## src/rtl/seven_seg_pkg.sv

```systemverilog
// Shared constants and helpers for the 4-digit multiplexed seven-segment display.
// Anodes are active-low; digit 0 is the rightmost nibble of the displayed value.
package seven_seg_pkg;

   localparam int NUM_DIGITS = 4;
   localparam int DIGIT_W    = 4;
   localparam int IDX_W      = 2;
   localparam int VALUE_W    = NUM_DIGITS * DIGIT_W;

   localparam logic [NUM_DIGITS-1:0] AN_OFF = 4'b1111;

   typedef logic [IDX_W-1:0]      idx_t;
   typedef logic [VALUE_W-1:0]    hexval_t;
   typedef logic [DIGIT_W-1:0]    digit_t;
   typedef logic [NUM_DIGITS-1:0] anode_t;

   // One-hot-low anode pattern for a slot.
   function automatic anode_t anode_sel(input idx_t idx);
      anode_sel = ~(anode_t'(1) << idx);
   endfunction

   // True when every digit from slot idx upward is zero; slot 0 always shows.
   function automatic logic lead_zero(input hexval_t v, input idx_t idx);
      case (idx)
         2'd1:    lead_zero = (v[15:4] == 12'h000);
         2'd2:    lead_zero = (v[15:8] == 8'h00);
         2'd3:    lead_zero = (v[15:12] == 4'h0);
         default: lead_zero = 1'b0;
      endcase
   endfunction

endpackage

```

## src/rtl/refresh_prescaler.sv

```systemverilog
// Free-running divider: tick_o is high for one cycle every DIV cycles (every cycle when DIV=1).
// Synchronous active-high reset returns the count to zero.
module refresh_prescaler #(
   parameter int unsigned DIV = 100000
) (
   input  logic clk_i,
   input  logic rst_i,
   output logic tick_o
);

   localparam int unsigned CW = (DIV > 1) ? $clog2(DIV) : 1;
   localparam logic [CW-1:0] LAST = CW'(DIV - 1);

   logic [CW-1:0] cnt_q;
   logic [CW-1:0] cnt_d;

   assign tick_o = (cnt_q == LAST);

   always_comb begin
      cnt_d = cnt_q + CW'(1);
      if (tick_o) begin
         cnt_d = '0;
      end
   end

   always_ff @(posedge clk_i) begin
      if (rst_i) begin
         cnt_q <= '0;
      end else begin
         cnt_q <= cnt_d;
      end
   end

endmodule

```

## src/rtl/seven_seg_scan.sv

```systemverilog
// Scans a 16-bit hex value across four digits, one nibble and one active-low anode per slot.
// New values are shadowed and swapped in only when the slot index wraps 3->0.
module seven_seg_scan
   import seven_seg_pkg::*;
#(
   parameter int unsigned DIV = 100000
) (
   input  logic                  clk_i,
   input  logic                  rst_i,
   input  logic                  load_i,
   input  logic [VALUE_W-1:0]    value_i,
   input  logic                  lz_en_i,
   output logic [DIGIT_W-1:0]    nibble_o,
   output logic [NUM_DIGITS-1:0] an_o,
   output logic                  blank_o,
   output logic                  pending_o,
   output logic                  frame_o
);

   logic    tick;
   logic    wrap;

   idx_t    idx_q,   idx_d;
   hexval_t disp_q,  disp_d;
   hexval_t shad_q,  shad_d;
   logic    pend_q,  pend_d;
   logic    frame_q, frame_d;

   refresh_prescaler #(
      .DIV (DIV)
   ) u_prescaler (
      .clk_i  (clk_i),
      .rst_i  (rst_i),
      .tick_o (tick)
   );

   assign wrap = tick && (idx_q == idx_t'(NUM_DIGITS - 1));

   // The swap reads the pre-edge shadow, so a load on the wrap edge stays pending.
   always_comb begin
      idx_d   = idx_q;
      disp_d  = disp_q;
      shad_d  = shad_q;
      pend_d  = pend_q;
      frame_d = wrap;
      if (tick) begin
         idx_d = idx_q + idx_t'(1);
      end
      if (wrap && pend_q) begin
         disp_d = shad_q;
         pend_d = 1'b0;
      end
      if (load_i) begin
         shad_d = value_i;
         pend_d = 1'b1;
      end
   end

   always_ff @(posedge clk_i) begin
      if (rst_i) begin
         idx_q   <= '0;
         disp_q  <= '0;
         shad_q  <= '0;
         pend_q  <= 1'b0;
         frame_q <= 1'b0;
      end else begin
         idx_q   <= idx_d;
         disp_q  <= disp_d;
         shad_q  <= shad_d;
         pend_q  <= pend_d;
         frame_q <= frame_d;
      end
   end

   always_comb begin
      blank_o   = lz_en_i && lead_zero(disp_q, idx_q);
      nibble_o  = disp_q[{idx_q, 2'b00} +: DIGIT_W];
      an_o      = blank_o ? AN_OFF : anode_sel(idx_q);
      pending_o = pend_q;
      frame_o   = frame_q;
   end

endmodule

```

## config.mk

```make
export PLATFORM = ihp-sg13g2
export DESIGN_NAME = seven_seg_scan
export DESIGN_NICKNAME = d
export VERILOG_FILES = /design/src/rtl/seven_seg_pkg.sv /design/src/rtl/refresh_prescaler.sv /design/src/rtl/seven_seg_scan.sv
export SDC_FILE = /design/constraint.sdc
export NUM_CORES = 1
export LEC_CHECK = 0
export BUFFER_PORTS_ARGS = -buffer_cell sg13g2_buf_2
export CAP_MARGIN = 20
export CORE_UTILIZATION = 59
export CTS_BUF_LIST = sg13g2_buf_2
export DETAILED_ROUTE_END_ITERATION = 16
export GPL_TIMING_DRIVEN = 0
export PLACE_DENSITY = 0.86
export SLEW_MARGIN = 30
export SYNTH_ARGS = -nofsm -noshare
export SYNTH_HDL_FRONTEND = slang
export SYNTH_SLANG_ARGS = --single-unit
```

## constraint.sdc

```tcl
create_clock -name clk_i -period 1.9 [get_ports clk_i]
set_input_delay 0.38 -clock clk_i [delete_from_list [all_inputs] [get_ports clk_i]]
set_output_delay 0.38 -clock clk_i [all_outputs]
set_load 0.1 [all_outputs]
```

Yosys cells after proc, flatten, opt, wreduce, memory -nomap -nowiden
Cells that the tools add are included.

operators by class
  shift operators = 2
  reductions and logical operators = 8
  $mul = 0
  eq/ne operators = 4
  $lt $le $gt $ge = 0
  add/sub/neg operators = 2
  bitwise operators = 1
  divide/modulo/power cells = 0
  mux-type cells = 4

operator list
  cell                                                                count
  17-bit by 1-bit adder with 17-bit output (second input constant)    1
  17-bit == test (second input constant)                              1
  16-bit by 5-bit indexed part select with 4-bit output               1
  12-bit zero test                                                    1
  8-bit zero test                                                     1
  2-bit == test (second input constant)                               2
  4-bit zero test                                                     1
  4-bit 2-to-1 mux                                                    1
  4-bit inverter                                                      1
  1-bit by 2-bit left shift with 4-bit output (first input constant)  1
  1-bit logical AND                                                   3
  1-bit case mux with 3 select lines                                  1
  2-bit by 1-bit adder with 2-bit output (second input constant)      1
  2-bit by 1-bit == test with 1-bit output (second input constant)    1
  1-bit 2-to-1 mux                                                    2
  2-bit nonzero test                                                  1
  2-bit OR reduction                                                  1

word-level totals
  latch bits = 0
  bits in writable memories = 0
  output and inout bits = 11
  bits in read-only memories = 0
  memories = 0
  register bits = 53
  logic and storage cells = 27
  input port bits = 20

Longest topological paths before layout
Gate-level depths: netlist (run 1).

  word-level depth = 5
  mapped depth = 6
  mapped depth without buffers = 4

Cells and area by module
A second synthesis (run 1) with hierarchy kept.

unflattened totals
  cell total of the unflattened synthesis = 260
  area, all modules = 4690.2 µm²

modules (own cells, without submodules)
  module             area an instance (µm²)  cells each  sequential area each (µm²)  times used
  seven_seg_scan     3148.0                  174         1763.6                      1
  refresh_prescaler  1542.2                  86          832.8                       1

Worst setup path before layout (run 1)
No wires, ideal clock.

  path type = register -> output
  from = register idx_q[0]
  to = output an_o[2]
  arrival time = 1715 ps
  cell stages (with the launch flop) = 5
  required time = 1520 ps
  path buffers = 1
  path slack = -195 ps
  cell sequence = dfrbpq_1 -> buf_1 -> o21ai_1 -> a21oi_1 -> nand3b_1

between the ends
  longest elaborated chain between the ends = 4
  elaborated cells between the ends (all ways) = 8
  classes of those cells = eq/ne: 3; shift: 1; mux: 2; bitwise: 1; reduce/logical: 1

ends and longest elaborated chain
  item                                                                       line                  RTL
  start, declared                                                            seven_seg_scan.sv:23  idx_t idx_q, idx_d;
  start signal, assigned                                                     seven_seg_scan.sv:67  idx_q <= idx_d;
  2-bit == test or 2-bit by 1-bit == test with 1-bit output (tied branches)  seven_seg_pkg.sv:24   case (idx)
  1-bit case mux with 3 select lines *                                       seven_seg_pkg.sv:24
  1-bit logical AND *                                                        seven_seg_scan.sv:76  blank_o = lz_en_i && lead_zero(disp_q, idx_q);
  via blank_o                                                                seven_seg_scan.sv:15  output logic blank_o,
  4-bit 2-to-1 mux *                                                         seven_seg_scan.sv:78  an_o = blank_o ? AN_OFF : anode_sel(idx_q);
  end, declared                                                              seven_seg_scan.sv:14  output logic [NUM_DIGITS-1:0] an_o,

The timed path passes the listed nets; every way through them passes the cells marked *.

Worst setup path in the final report (run 1)
  from = register u_prescaler.cnt_q[2]
  to = register disp_q[12]

between the ends
  longest elaborated chain between the ends = 3

ends and longest elaborated chain
  item                    line                     RTL
  start, declared         refresh_prescaler.sv:14  logic [CW-1:0] cnt_q;
  start signal, assigned  refresh_prescaler.sv:30  cnt_q <= cnt_d;
  17-bit == test          refresh_prescaler.sv:17  assign tick_o = (cnt_q == LAST);
  1-bit logical AND       seven_seg_scan.sv:37     assign wrap = tick && (idx_q == idx_t'(NUM_DIGITS - 1));
  1-bit logical AND       seven_seg_scan.sv:49     if (wrap && pend_q) begin
  end signal, assigned    seven_seg_scan.sv:68     disp_q <= disp_d;
  end, declared           seven_seg_scan.sv:24     hexval_t disp_q, disp_d;

No other way between the ends.
A chain may end at the register's enable or synchronous reset.

==> results.sh, run 1 <==
export IMPL_outcome="complete, no violations"
export IMPL_ios=31
export IMPL_via_per_inst=5.354
export IMPL_fin_skew_ns=0.008619
export IMPL_yosys_warnings=1
export IMPL_timing_rr_start="u_prescaler.cnt_q[2]"
export IMPL_switching_share_pct=14.78
export IMPL_r2r_cells=7
export IMPL_cp_start_kind="register"
export IMPL_fin_nets=392
export IMPL_io_buffers=28
export IMPL_place_congestion=0.4805
export IMPL_crit_type="register to register"
export IMPL_syn_area_um2=4857
export IMPL_seq_area_frac_synth_pct=53.46
export IMPL_wl_metal4_um=136
export IMPL_rsz0062_at_grt="no"
export IMPL_wl_metal3_um=3419
export IMPL_cts_num_sinks=53
export IMPL_yosysMostFrequentCell="dfrbpq_1"
export IMPL_synth_comb_area_leader="simple AND/OR/NAND/NOR gates"
export IMPL_vias=1997
export IMPL_placedCellCount=360
export IMPL_maxCapViolCount=0
export IMPL_pwr_share_clk_pct=16.6
export IMPL_wl_per_cell_um=20.92
export IMPL_hold_class="input port to register"
export IMPL_ir_drop_mv=2.255
export IMPL_power_w=0.001942
export IMPL_clock_path_buffers=2
export IMPL_cts_tree="built"
export IMPL_num_rows=23
export IMPL_finalMaxSlewViolations=0
export IMPL_drive_gt1_share_pct=12.87
export IMPL_postRouteAntennaNets=0
export IMPL_max_freq_mhz=582.0
export IMPL_synth_simple_area_share_pct=23.94
export IMPL_grt_use_total_pct=7.267
export IMPL_numCtsBuffers=9
export IMPL_synth_area_mux_share_pct=9.712
export IMPL_antennaDiodeCount=0
export IMPL_final_cell_area_um2=5695
export IMPL_hpwlAfterDp_um=6099
export IMPL_start_util_pct=61.91
export IMPL_tightest_slew_ns=0.3229
export IMPL_netlist_instances=267
export IMPL_placed_cell_area_um2=5588
export IMPL_gr_total_overflow=0
export IMPL_synth_area_leader_cell="dfrbpq_1"
export IMPL_netlist_top_cells_area="dfrbpq_1 (53%), nor2b_1 (6.7%), mux2_1 (4.1%), a21oi_1 (3.5%), nand2_1 (3.3%)"
export IMPL_antenna_found_initial=0
export IMPL_yosys_register_bits=53
export IMPL_grt_pass1_wl_um=12900
export IMPL_drv_fanout=0
export IMPL_relSlewSlack_pct=87.12
export IMPL_drt_iter0_drc=131
export IMPL_wirelength_metal2_um=4250
export IMPL_tns_ns=0
export IMPL_htree_levels=3
export IMPL_nWellTaps=0
export IMPL_die_h_um=125.7
export IMPL_grt_pass1_vias=2225
export IMPL_wl_um=7805
export IMPL_synth_compound_area_share_pct=4.557
export IMPL_yosys_area_top_type_share_pct=53.46
export IMPL_crit_fanout=8
export IMPL_p_leak_nw=154.9
export IMPL_p_switching_w=0.0002870
export IMPL_grt_max_degree=9
export IMPL_cp_required_ns=2.04
export IMPL_area_growth_pct=17.26
export IMPL_combPwrFrac_pct=4.7
export IMPL_path_clk_slew_ns=0.08
export IMPL_avgSynthCellArea_um2=18.19
export IMPL_p_int_w=0.001655
export IMPL_fp_dieArea_um2=15810
export IMPL_dr_pass1_iters=4
export IMPL_hold_depth=3
export IMPL_sequentialPowerShare_pct=78.7
export IMPL_holdBufCountCts=0
export IMPL_core_um2=7845
export IMPL_synthTopCellsByCount="dfrbpq_1 (53), nor2b_1 (36), nand2_1 (22)"
export IMPL_ys_types=28
export IMPL_route_detailed_drc=0
export IMPL_crit_path_end_kind="register"
export IMPL_hold_violations=0
export IMPL_arrival_ns=1.86
export IMPL_synth_top_flop_cell="dfrbpq_1"
export IMPL_crit_start="u_prescaler.cnt_q[2]"
export IMPL_synth_xor_area_share_pct=4.483
export IMPL_min_from="value_i[8]"
export IMPL_p_per_area_nw_per_um2=340.9
export IMPL_clk_latency_ns=0.26
export IMPL_die_width_um=125.7
export IMPL_fin_crit_sh_pct=90.44
export IMPL_setup_viol=0
export IMPL_post_route_min_period_ns=1.718
export IMPL_instances_no_fill=373
export IMPL_cts_root_buffer="buf_2"
-- flip-flops by register name, summed over array words and instances (netlist names) --
register / count
disp_q: 16
u_prescaler.cnt_q: 17
pending_o: 1
frame_o: 1
idx_q: 2
shad_q: 16
-- final cells by class --
class,instances,area [um^2]
Clock inverter,3,16.33
Sequential cell,53,2596
Fill cell,385,2150
Multi-Input combinational cell,190,2079
Timing Repair Buffer,42,357.4
Buffer,17,147.0
Inverter,6,32.66
Clock buffer,9,81.65
Tie cell,53,384.7
-- kinds of logic after synthesis --
logic type,Yosys count
other,1
AOI/OAI and AO/OA,24
DFF,53
and+or+nand+nor,130
xor gates and xnor gates,15
buffers and inverters,23
muxes,21
-- power groups by stage --
stage	Sequential (W)	Clock, W	Combinational, W
after floorplan	0.00156	0	0.0000545
after global routing	0.00152	0.000378	0.000102
after global placement	0.00156	0	0.0000811
after CTS	0.00153	0.000335	0.0000882
after detailed placement	0.00156	0	0.0000878
final	0.00153	0.000322	0.0000908
-- cell usage in the layout (no fill, tap or decap), drive strengths merged --
cell type	synthesis	routed
or2	1	1
xnor2	10	10
dfrbpq	53	53
nor2b	36	36
nand3	5	5
and2	1	1
nand4	9	9
a21oi	19	19
o21ai	4	4
nor3	4	4
nand2b	17	17
nand3b	1	1
tiehi	1	53
and4	1	1
nor4	10	10
a21o	1	1
nand2	22	22
buf	17	68
mux2	17	17
xor2	5	5
or3	2	2
mux4	4	4
nor2	21	21
inv	6	9
-- worst paths after layout --
path | endpoint | slack [ns]
max | disp_q[12] | 0.18
min | shad_q[8] | 0.28
max reg2reg | disp_q[12] | 0.18
min reg2reg | shad_q[7] | 0.32
-- per-stage QoR --
stage / hold WS (ns) / setup WS (ns) / utilization (%)
after floorplan: 0.2810 / 0.01765 / -
after global placement: 0.2904 / 0.2894 / 70.03
after detailed placement: 0.2942 / 0.02577 / 71.23
after CTS: 0.2707 / 0.09225 / 72.57
after global routing: 0.2412 / 0.07275 / 72.59
final: 0.2807 / 0.1817 / 72.59
-- metal layers --
metal / track usage, % / part of all wire [%] / up-vias
Metal1: - / - / 1102
Metal3: 11.05 / 44 / 29
Metal2: 19.02 / 54 / 866
Metal5: 0 / 0 / -
Metal4: 0 / 1.7 / 0
-- worst max-delay path: stages (launching register included) --
cell and delay (ns):
dfrbpq_1 0.25, and4_1 0.21, buf_4 0.13, nand4_1 0.20
nor4_2 0.26, buf_8 0.14, buf_1 0.20, mux2_1 0.21
-- repair_timing --
item / CTS / global route
endpoints found under the setup margin: 4 / 1
setup buffers: 1 / 0
pin swaps: 1 / 0
cloned: 0 / 0
resized for setup: 0 / 1
No activity file was read; power rests on OpenSTA's default activity.
==> run 2, diff against run 1 <==
- CORE_UTILIZATION: 59 -> 58
- CTS_BUF_LIST: sg13g2_buf_2 -> default
- HOLD_SLACK_MARGIN: default -> 0.08
- PLACE_DENSITY: 0.86 -> 0.84
==> run 2 against run 1 <==
Net effect: clock skew fell by 0.0061 ns; register-to-register slack improved by 0.03 ns; via count rose by 0.60%; combinational power barely moved; utilization rose by 0.22 points; worst hold slack improved by 0.026 ns; fmax fell by 0.50%; wire length fell by 1.2%; critical endpoint is now an_o[2]; largest cell class unchanged.
==> results.sh, run 2 (synthesis results as in run 1) <==
export IMPL_cp_start_kind="register"
export IMPL_multi_input_area_um2=2079
export IMPL_cts_num_sinks=53
export IMPL_fin_crit_sh_pct=90.89
export IMPL_post_route_min_period_ns=1.727
export IMPL_postRouteAntennaNets=0
export IMPL_cp_required_ns=1.52
export IMPL_vias=2009
export IMPL_tightest_slew_ns=0.3157
export IMPL_clk_latency_ns=0.23
export IMPL_grt_pass1_wl_um=12290
export IMPL_die_h_um=126.5
export IMPL_wl_metal4_um=68
export IMPL_hpwlAfterDp_um=6115
export IMPL_top_regs="u_prescaler.cnt_q (17), disp_q (16), shad_q (16)"
export IMPL_start_util_pct=61.26
export IMPL_num_fill_cells=365
export IMPL_die_width_um=126.5
export IMPL_tns_ns=0
export IMPL_maxCapViolCount=0
export IMPL_route_detailed_drc=0
export IMPL_io_buffers=28
export IMPL_wl_per_cell_um=20.46
export IMPL_fin_skew_ns=0.002488
export IMPL_reg2reg_slack_ns=0.21
export IMPL_place_congestion=0.4892
export IMPL_placed_cell_area_um2=5588
export IMPL_gr_total_overflow=0
export IMPL_fin_hold_ws_ns=0.3071
export IMPL_grt_use_total_pct=7.026
export IMPL_antenna_found_initial=0
export IMPL_ios=31
export IMPL_nWellTaps=0
export IMPL_core_um2=7929
export IMPL_setup_viol=0
export IMPL_hold_violations=0
export IMPL_final_cell_mix="dfrbpq_1 (53), tiehi (53), nor2b_1 (36), buf_1 (32), buf_2 (29)"
export IMPL_path_clk_slew_ns=0.05
export IMPL_outcome="complete, no violations"
export IMPL_placedCellCount=360
export IMPL_instances_no_fill=377
export IMPL_fp_dieArea_um2=16000
export IMPL_p_leak_nw=161.9
export IMPL_top_register="u_prescaler.cnt_q"
export IMPL_seq_area_um2=2596
export IMPL_num_rows=23
export IMPL_fin_nets=396
export IMPL_area_growth_pct=18.86
export IMPL_cts_tree="built"
export IMPL_wirelength_metal2_um=4087
export IMPL_final_cell_area_um2=5773
export IMPL_arrival_ns=1.35
export IMPL_htree_levels=3
export IMPL_antennaDiodeCount=0
export IMPL_cts_resized=0
export IMPL_largest_reg_flops=17
export IMPL_drv_fanout=0
export IMPL_drive_gt1_share_pct=12.73
export IMPL_dr_pass1_iters=4
export IMPL_relSlewSlack_pct=87.41
export IMPL_max_freq_mhz=579.0
export IMPL_via_per_inst=5.329
export IMPL_crit_type="register to output port"
export IMPL_wl_um=7712
export IMPL_postLayoutCoreUtil_pct=72.81
export IMPL_grt_pass1_vias=2090
export IMPL_numCtsBuffers=9
export IMPL_clock_path_buffers=2
export IMPL_rsz0062_at_grt="no"
export IMPL_p_per_area_nw_per_um2=352.9
export IMPL_ir_drop_mv=3.212
export IMPL_grt_max_degree=9
export IMPL_hold_class="register to register"
export IMPL_drt_iter0_drc=72
export IMPL_wl_metal3_um=3556
export IMPL_crit_path_end_kind="output port"
export IMPL_finalMaxSlewViolations=0
export IMPL_crit_fanout=8
export IMPL_cts_root_buffer="buf_4"
==> run 2: per-layer routing <==
| layer | vias to the layer above | global-route usage [%] | part of all wire, % |
|---|---|---|---|
| Metal2 | 878 | 17.69 | 53 |
| Metal4 | 0 | 0 | 0.88 |
| Metal5 | - | 0 | 0 |
| Metal3 | 18 | 11.17 | 46 |
| Metal1 | 1113 | - | - |
==> run 2: final timing paths <==
path | startpoint | endpoint | cells past startpoint
max reg2reg | u_prescaler.cnt_q[0] | disp_q[11] | 8
min reg2reg | shad_q[4] | shad_q[4] | 2
max | idx_q[0] | an_o[2] | 6
min | shad_q[4] | shad_q[4] | 2
==> run 2: area by class of cell <==
type,instances,share of cell area [%]
Tie cell,53,6.662
Clock inverter,3,0.2828
Buffer,17,2.546
Multi-Input combinational cell,190,36.02
Timing Repair Buffer,46,6.694
Inverter,6,0.5657
Clock buffer,9,2.263
Sequential cell,53,44.97
==> run 2: repair_timing <==
action / in CTS / in global routing
setup buffers: 0 / 5
hold buffers: 0 / 0
endpoints found under the setup margin: 0 / 8
==> run 2: power by group <==
part           internal [W]  switching [W]
logic             0.0000371      0.0000536
registers           0.00153      0.0000103
clock network      0.000179       0.000226
==> run 2: per-stage QoR <==
step / setup slack (ns) / power, W
2_1_floorplan: 0.01765 / 0.001617
3_3_place_gp: 0.2689 / 0.001642
3_5_place_dp: 0.03015 / 0.001650
4_1_cts: 0.004829 / 0.002046
5_1_grt: 0.04479 / 0.002102
6_report: 0.1730 / 0.002037
==> run 2: critical path, stage by stage (launching register included) <==
cell	delay (ns)
dfrbpq_1	0.19
buf_1	0.14
buf_1	0.23
nand3_1	0.14
a21oi_2	0.10
nand3b_1	0.09
buf_2	0.22
